`src/rtl/uart_tx.sv`:
```
`default_nettype none
// ============================================================================
// Module      : uart_tx
// Description : 8N1 UART transmitter (LSB first) with valid/ready byte intake.
//               Define UART_TX_PARITY_EN to insert an even-parity bit.
// Revision    : 1.0 - initial release
// ============================================================================
module uart_tx #(
  parameter int CLK_FREQUENCY  = 66_000_000,
  parameter int UART_FREQUENCY = 921_600,
  parameter int STOP_BITS      = 1
) (
  input  logic       clk,
  input  logic       rst_n,
  input  logic       valid,
  input  logic [7:0] data,
  output logic       ready,
  output logic       busy,
  output logic       tx
);

  localparam int          TICKS_PER_BIT = CLK_FREQUENCY / UART_FREQUENCY;
  localparam logic [14:0] c_tick_last   = 15'(TICKS_PER_BIT - 1);
  localparam logic [2:0]  c_stop_last   = 3'(STOP_BITS - 1);

  typedef enum logic [2:0] {
    S_IDLE   = 3'd0,
    S_START  = 3'd1,
    S_DATA   = 3'd2,
    S_PARITY = 3'd3,
    S_STOP   = 3'd4
  } state_t;

  state_t      r_state;
  logic [7:0]  r_shift;
  logic [14:0] r_tick;
  logic [2:0]  r_bit;
  logic        r_tx;
  logic        w_tick_last;
`ifdef UART_TX_PARITY_EN
  logic        r_parity;
`endif

  assign w_tick_last = (r_tick == c_tick_last);

  always_ff @(posedge clk or negedge rst_n) begin
    if (!rst_n) begin
      r_state  <= S_IDLE;
      r_shift  <= 8'd0;
      r_tick   <= 15'd0;
      r_bit    <= 3'd0;
      r_tx     <= 1'b1;
`ifdef UART_TX_PARITY_EN
      r_parity <= 1'b0;
`endif
    end else begin
      // tick free-runs in every non-idle state and wraps on the last tick of a bit
      if (r_state != S_IDLE) begin
        r_tick <= w_tick_last ? 15'd0 : r_tick + 15'd1;
      end

      case (r_state)
        S_IDLE: begin
          if (valid) begin
            r_shift  <= data;
            r_tick   <= 15'd0;
            r_bit    <= 3'd0;
            r_state  <= S_START;
            r_tx     <= 1'b0;
`ifdef UART_TX_PARITY_EN
            r_parity <= ^data;
`endif
          end
        end

        S_START: begin
          if (w_tick_last) begin
            r_state <= S_DATA;
            r_tx    <= r_shift[0];
          end
        end

        S_DATA: begin
          if (w_tick_last) begin
            if (r_bit == 3'd7) begin
              r_bit   <= 3'd0;
`ifdef UART_TX_PARITY_EN
              r_state <= S_PARITY;
              r_tx    <= r_parity;
`else
              r_state <= S_STOP;
              r_tx    <= 1'b1;
`endif
            end else begin
              r_shift <= {1'b0, r_shift[7:1]};
              r_bit   <= r_bit + 3'd1;
              r_tx    <= r_shift[1];
            end
          end
        end

`ifdef UART_TX_PARITY_EN
        S_PARITY: begin
          if (w_tick_last) begin
            r_state <= S_STOP;
            r_tx    <= 1'b1;
          end
        end
`endif

        S_STOP: begin
          // r_bit is reused to count stop bits
          if (w_tick_last) begin
            if (r_bit == c_stop_last) begin
              r_bit   <= 3'd0;
              r_state <= S_IDLE;
            end else begin
              r_bit <= r_bit + 3'd1;
            end
          end
        end

        default: begin
          r_state <= S_IDLE;
          r_tx    <= 1'b1;
        end
      endcase
    end
  end

  assign ready = (r_state == S_IDLE);
  assign busy  = (r_state != S_IDLE);
  assign tx    = r_tx;

endmodule
`default_nettype wire
```
`config.mk`:
```
export PLATFORM = ihp-sg13g2
export DESIGN_NAME = uart_tx
export DESIGN_NICKNAME = d
export VERILOG_FILES = /design/src/rtl/uart_tx.sv
export SDC_FILE = /design/constraint.sdc
export NUM_CORES = 1
export LEC_CHECK = 0
export BUFFER_PORTS_ARGS = -buffer_cell sg13g2_buf_2
export CAP_MARGIN = 20
export CELL_PAD_IN_SITES_DETAIL_PLACEMENT = 2
export CELL_PAD_IN_SITES_GLOBAL_PLACEMENT = 2
export CORE_UTILIZATION = 36
export CTS_CLUSTER_SIZE = 8
export DETAILED_ROUTE_END_ITERATION = 7
export GPL_TIMING_DRIVEN = 0
export PLACE_DENSITY = 0.82
export SYNTH_ARGS = -nofsm -noshare
export SYNTH_HDL_FRONTEND = slang
export SYNTH_SLANG_ARGS = --single-unit
```
`constraint.sdc`:
```
create_clock -name clk -period 1.06 [get_ports clk]
set_input_delay 0.053 -clock clk [delete_from_list [all_inputs] [get_ports clk]]
set_output_delay 0.053 -clock clk [all_outputs]
set_load 0.02 [all_outputs]
```
==> results.cfg, run 1 <==
[layout]
antenna_cells = 0
drive_gt1_share_pct = 33.2
fin_cells = 292
fin_util_pct = 50.9
fin_nets = 303
nFillCells = 545
final_area_um2 = 4390
syn2layout_area_growth_pct = 34.2

[sta]
slew-limit-headroom_pct = 89.1
worstMarginPinSlew_ns = 0.273
drv_slew = 0
drv_fanout = 0
rsz0062_at_grt = yes
setup_violations = 29
worst_slack_ns = -0.186
hold_viol = 0
period_share_pct = 118
fmax_mhz = 802
whs_ns = 0.0560
tns_ns = -2.34
skew_ns = 0.00978
min_period_ns = 1.25

[clock_tree]
cts_root_buffer = buf_4
cts_buffers = 9
htreeDepth = 3
postCtsHoldBufs = 0
clk_pin_slew_worst_paths_ns = 0.04
cts.sinks = 30
clockBufferDepth = 2
clock_latency_ns = 0.23
cts_tree = built

[routing]
firstDrtPassIters = 4
wl_metal4_um = 266
routed_wl_mm = 10.1
drcViolationCount = 0
viasPerCell = 6.59
drtIter0Drc = 150
metal3_length_mm = 3.69
vias = 1925
metal2_length_mm = 6.11
antenna_left = 0
routedWlPerCell_um = 34.5

[worst_setup_path]
r2r_cells = 8
worstSetupEndpointType = flop
cp_num_buf_inv = 4
path_class = reg -> reg
worst_path_max_delay_cell = dfrbpq_2
crit_arrival_ns = 1.35
cp.required_ns = 1.16
setup.worst_path.start_class = flop
worstPathCellList = nor4_2 -> nand4_1 -> buf_2 -> buf_8 -> buf_16 -> buf_1 -> o21ai_1 -> a22oi_1
crit_fanout = 7
critPathTopFamily = buffers and inverters
critPathMaxStageDelay_ns = 0.20
cp_num_cells = 8

[placed_design]
placed_area_um2 = 3480
post-place-ws_ns = -0.429
io_buffers = 13
hpwl_mm = 5.11
dp_cells = 232
gp_congestion = 0.454

[die]
core_um2 = 8620
num_rows = 24
dieWidth_um = 130
dieArea_um2 = 17000
start_util_pct = 37.9
taps = 0
io_pins = 14
die-height_um = 130

[global_routing]
use_metal3_pct = 9.25
antenna_found_initial = 0
grt_pass1_vias = 1909
grt_overflow = 0
grtUsageTotal_pct = 7.53
grt_pass1_wl_mm = 14.0
gr-usage-metal4_pct = 0.164
grt_max_degree = 9
top_usage_layer = Metal2
use_metal2_pct = 22.5

[synthesis]
synth_area_um2 = 3270
synth_nets = 217
ys_seq_area_share_pct = 44.9
ys_types = 31
yosysWarnings = 1
avgSynthCellArea_um2 = 15.9
ys_ff_latch = 30
netlist_instances = 206

[power_and_ir_drop]
p_leak_nw = 290
power.total_mw = 3.89
ir_drop_mv = 6.67
p_per_area_nw_per_um2 = 887

[status]
status = finished with violations
failed_checks = setup timing

[run]
maxCapViolations = 0

[min_path]
hp-class = in -> reg
hold_depth = 3
worst paths after layout:
kind,to,start,slack (ns)
max in group asynchronous,r_tick[8],rst_n,0.20
max,r_shift[3],r_tick[5],-0.19
min in group asynchronous,r_tick[2],rst_n,0.23
min,r_shift[7],data[7],0.06
max reg2reg,r_shift[3],r_tick[5],-0.19
min reg2reg,r_shift[3],r_shift[3],0.30
cell usage after synthesis:
master	number	area share (%)
buf_2	3	0.83
or2_1	3	0.83
and2_1	6	1.7
nor2_1	16	3.5
inv_4	1	0.33
xnor2_1	1	0.44
inv_1	14	2.3
buf_1	2	0.44
nand3b_1	1	0.39
nand3_1	16	4.4
nor2b_1	4	1.1
nor4_2	1	0.67
nor3_2	1	0.50
xor2_1	1	0.44
and4_1	5	2.2
nand4_1	12	4.0
a21oi_1	10	2.8
buf_8	4	2.9
dfrbpq_1	30	45
nor2_2	2	0.67
or3_1	4	1.6
nand2_1	16	3.5
mux2_1	10	5.5
o21ai_1	13	3.6
a21o_1	8	3.1
and3_1	2	0.78
nor3_1	4	1.1
nand2b_1	4	1.1
a22oi_1	6	2.0
buf_4	2	0.89
nor4_1	4	1.3
report_power, final:
part,switching [mW],internal (mW)
clock,0.298,0.316
sequential,0.229,2.01
combinational,0.544,0.495
total,1.07,2.82
layout make-up:
type / instances / area, um^2 / area share [%]
Multi-Input combinational cell: 150 / 1670 / 37.9
Clock inverter: 2 / 10.9 / 0.248
Sequential cell: 30 / 1500 / 34.2
Timing Repair Buffer: 78 / 853 / 19.4
Buffer: 8 / 143 / 3.26
Inverter: 15 / 87.1 / 1.98
Clock buffer: 9 / 131 / 2.98
kinds of logic (layout without fill, tap and decap cells):
family	count (synthesis)	count (layout)	synth area share, %
mux	10	10	5.55
xor+xnor	2	2	0.887
buf+inv	26	112	7.71
compound gates	37	37	11.5
simple gates	101	101	29.5
flops	30	30	44.9
worst min-delay path: cells and delay by family:
family / cells / cell delay, ns
simple gates: 1 / 0.06
compound gates: 1 / 0.07
buf+inv: 1 / 0.06
flip-flops by register name, summed over array words and instances, names as in the netlist:
signal and count:
r_bit 3, r_shift 8, r_state 3, r_tick 15, tx 1
routing by layer:
layer | vias up | share of wire [%]
Metal1 | 927 | -
Metal3 | 45 | 37
Metal4 | 0 | 2.6
Metal5 | - | 0
Metal2 | 953 | 61
repair_timing:
| item | CTS | global route |
|---|---|---|
| pin swaps | 34 | 21 |
| resized for setup | 54 | 32 |
| setup endpoints to repair | 30 | 30 |
| setup buffers | 37 | 17 |
cell usage in the layout (no fill, tap or decap), drive strengths merged:
cell / count
xnor2: 1
nand2b: 4
nor2b: 4
nand3: 16
nor2: 18
nand3b: 1
nor4: 5
nand2: 16
nor3: 5
or2: 3
nand4: 12
and4: 5
a22oi: 6
inv: 17
or3: 4
xor2: 1
and2: 6
buf: 95
and3: 2
mux2: 10
dfrbpq: 30
o21ai: 13
a21oi: 10
a21o: 8
Power figures use the tool's default switching activity.
==> run 2: changes to the inputs <==
Settings changed: CAP_MARGIN 20 to default, PLACE_DENSITY 0.82 to 0.74.
==> results.cfg, run 2 (same netlist as run 1, synthesis figures left out) <==
[routing]
metal3_length_mm = 3.53
metal2_length_mm = 5.57
wl_metal4_um = 410
vias = 1915
routed_wl_mm = 9.52
firstDrtPassIters = 4
routedWlPerCell_um = 33.7
top_layer_used = Metal5
antenna_left = 0
drtIter0Drc = 129
drcViolationCount = 0
viasPerCell = 6.77

[layout]
largest_reg_flops = 15
multi_input_area_um2 = 1650
largest_register = r_tick
antenna_cells = 0
nFillCells = 552
fin_cells = 283
fin_util_pct = 49.6
syn2layout_area_growth_pct = 30.6
drive_gt1_share_pct = 30.4
fin_nets = 294
register_area_um2 = 1500
final_cell_mix = 39 x buf_1, 22 x buf_2, 17 x dfrbpq_2
reg_top3 = r_tick x15, r_shift x8
mostFrequentLayoutCell = buf_1

[sta]
worstMarginPinSlew_ns = 0.251
hold_viol = 0
skew_ns = 0.00619
rsz0062_at_grt = yes
min_period_ns = 1.19
tns_ns = -1.15
period_share_pct = 112
slew-limit-headroom_pct = 90.0
drv_slew = 0
setup_violations = 19
drv_fanout = 0
worst_slack_ns = -0.127
fmax_mhz = 843

[global_routing]
grtUsageTotal_pct = 6.97
grt_pass1_vias = 1879
grt_pass1_wl_mm = 13.2
antenna_found_initial = 0
grt_overflow = 0
grt_max_degree = 9

[worst_setup_path]
reg2reg_slack_ns = -0.13
r2r-start = r_tick[0]
rr_endpoint = r_shift[1]
cp.required_ns = 1.16
worst_path_max_delay_cell = and4_1
critPathMaxStageDelay_ns = 0.26
path_class = reg -> reg
r2r_cells = 6
setup.worst_path.start_class = flop
worstPathCellList = nor4_2 -> and4_1 -> buf_8 -> o21ai_1 -> buf_2 -> a22oi_1
worstSetupEndpointType = flop
crit_arrival_ns = 1.28
crit_fanout = 5

[die]
core_um2 = 8620
taps = 0
num_rows = 24
io_pins = 14
die-height_um = 130
dieArea_um2 = 17000
dieWidth_um = 130
start_util_pct = 37.9

[clock_tree]
clk_pin_slew_worst_paths_ns = 0.04
cts.sinks = 30
cts_tree = built
htreeDepth = 3
cts_root_buffer = buf_4
cts_buffers = 9
postCtsHoldBufs = 0
clockBufferDepth = 2
clock_latency_ns = 0.23

[placed_design]
io_buffers = 13
gp_congestion = 0.450
dp_cells = 232
post-place-ws_ns = -0.419
hpwl_mm = 5.40

[power_and_ir_drop]
p_leak_nw = 295
power.total_mw = 3.79
p_per_area_nw_per_um2 = 887
ir_drop_mv = 6.23

[min_path]
worstHoldStart = data[7]
hp-class = in -> reg
hold_end = r_shift[7]
hold_depth = 3

[status]
failed_checks = setup timing
status = finished with violations

[run]
maxCapViolations = 0
## run 2: routing by layer
layer	track usage [%]	vias to the layer above
Metal5	0	-
Metal4	0.192	2
Metal3	9.14	59
Metal2	20.0	949
Metal1	-	905
## run 2: worst max-delay path: cells and delay by family, from the launching register on
family,cells,cell delay (ns)
DFF,1,0.21
buffers and inverters,2,0.23
AOI/OAI and AO/OA,2,0.19
and+or+nand+nor,2,0.44
## run 2: report_power, final
part           internal, mW  switching [mW]  total, mW
logic                 0.462           0.486      0.947
registers              2.01           0.209       2.22
clock network         0.316           0.305      0.621
total                  2.79           0.999       3.79
## run 2: cell type report
type,instances,area share (%)
Clock buffer,9,3.06
Clock inverter,2,0.255
Inverter,15,2.21
Timing Repair Buffer,70,18.3
Sequential cell,30,35.1
Buffer,7,2.46
Multi-Input combinational cell,150,38.6
## run 2: worst max path at each step
stage | from | end | slack, ns | depth (start not counted)
final | r_tick[0] | r_shift[1] | -0.13 | 6
after global routing | r_tick[0] | r_shift[5] | -0.20 | 6
after CTS | r_state[2] | r_tick[14] | -0.03 | 8
after detailed placement | r_tick[3] | r_shift[7] | -0.42 | 6
after global placement | r_state[0] | r_shift[7] | -0.17 | 5
after floorplan | r_state[1] | r_tick[14] | -0.08 | 7
## run 2: timing repair
| item | 4_1_cts | 5_1_grt |
|---|---|---|
| pin swaps | 24 | 24 |
| endpoints found under the setup margin | 32 | 28 |
| resized for setup | 46 | 25 |
| setup buffers | 30 | 16 |
## run 2: stage by stage
step	cell area, um^2	hold WS, ns
6_report	4270	0.0509
5_1_grt	4270	0.0371
4_1_cts	4060	0.0459
3_5_place_dp	3480	0.285
3_3_place_gp	3390	0.275
2_1_floorplan	3270	0.150
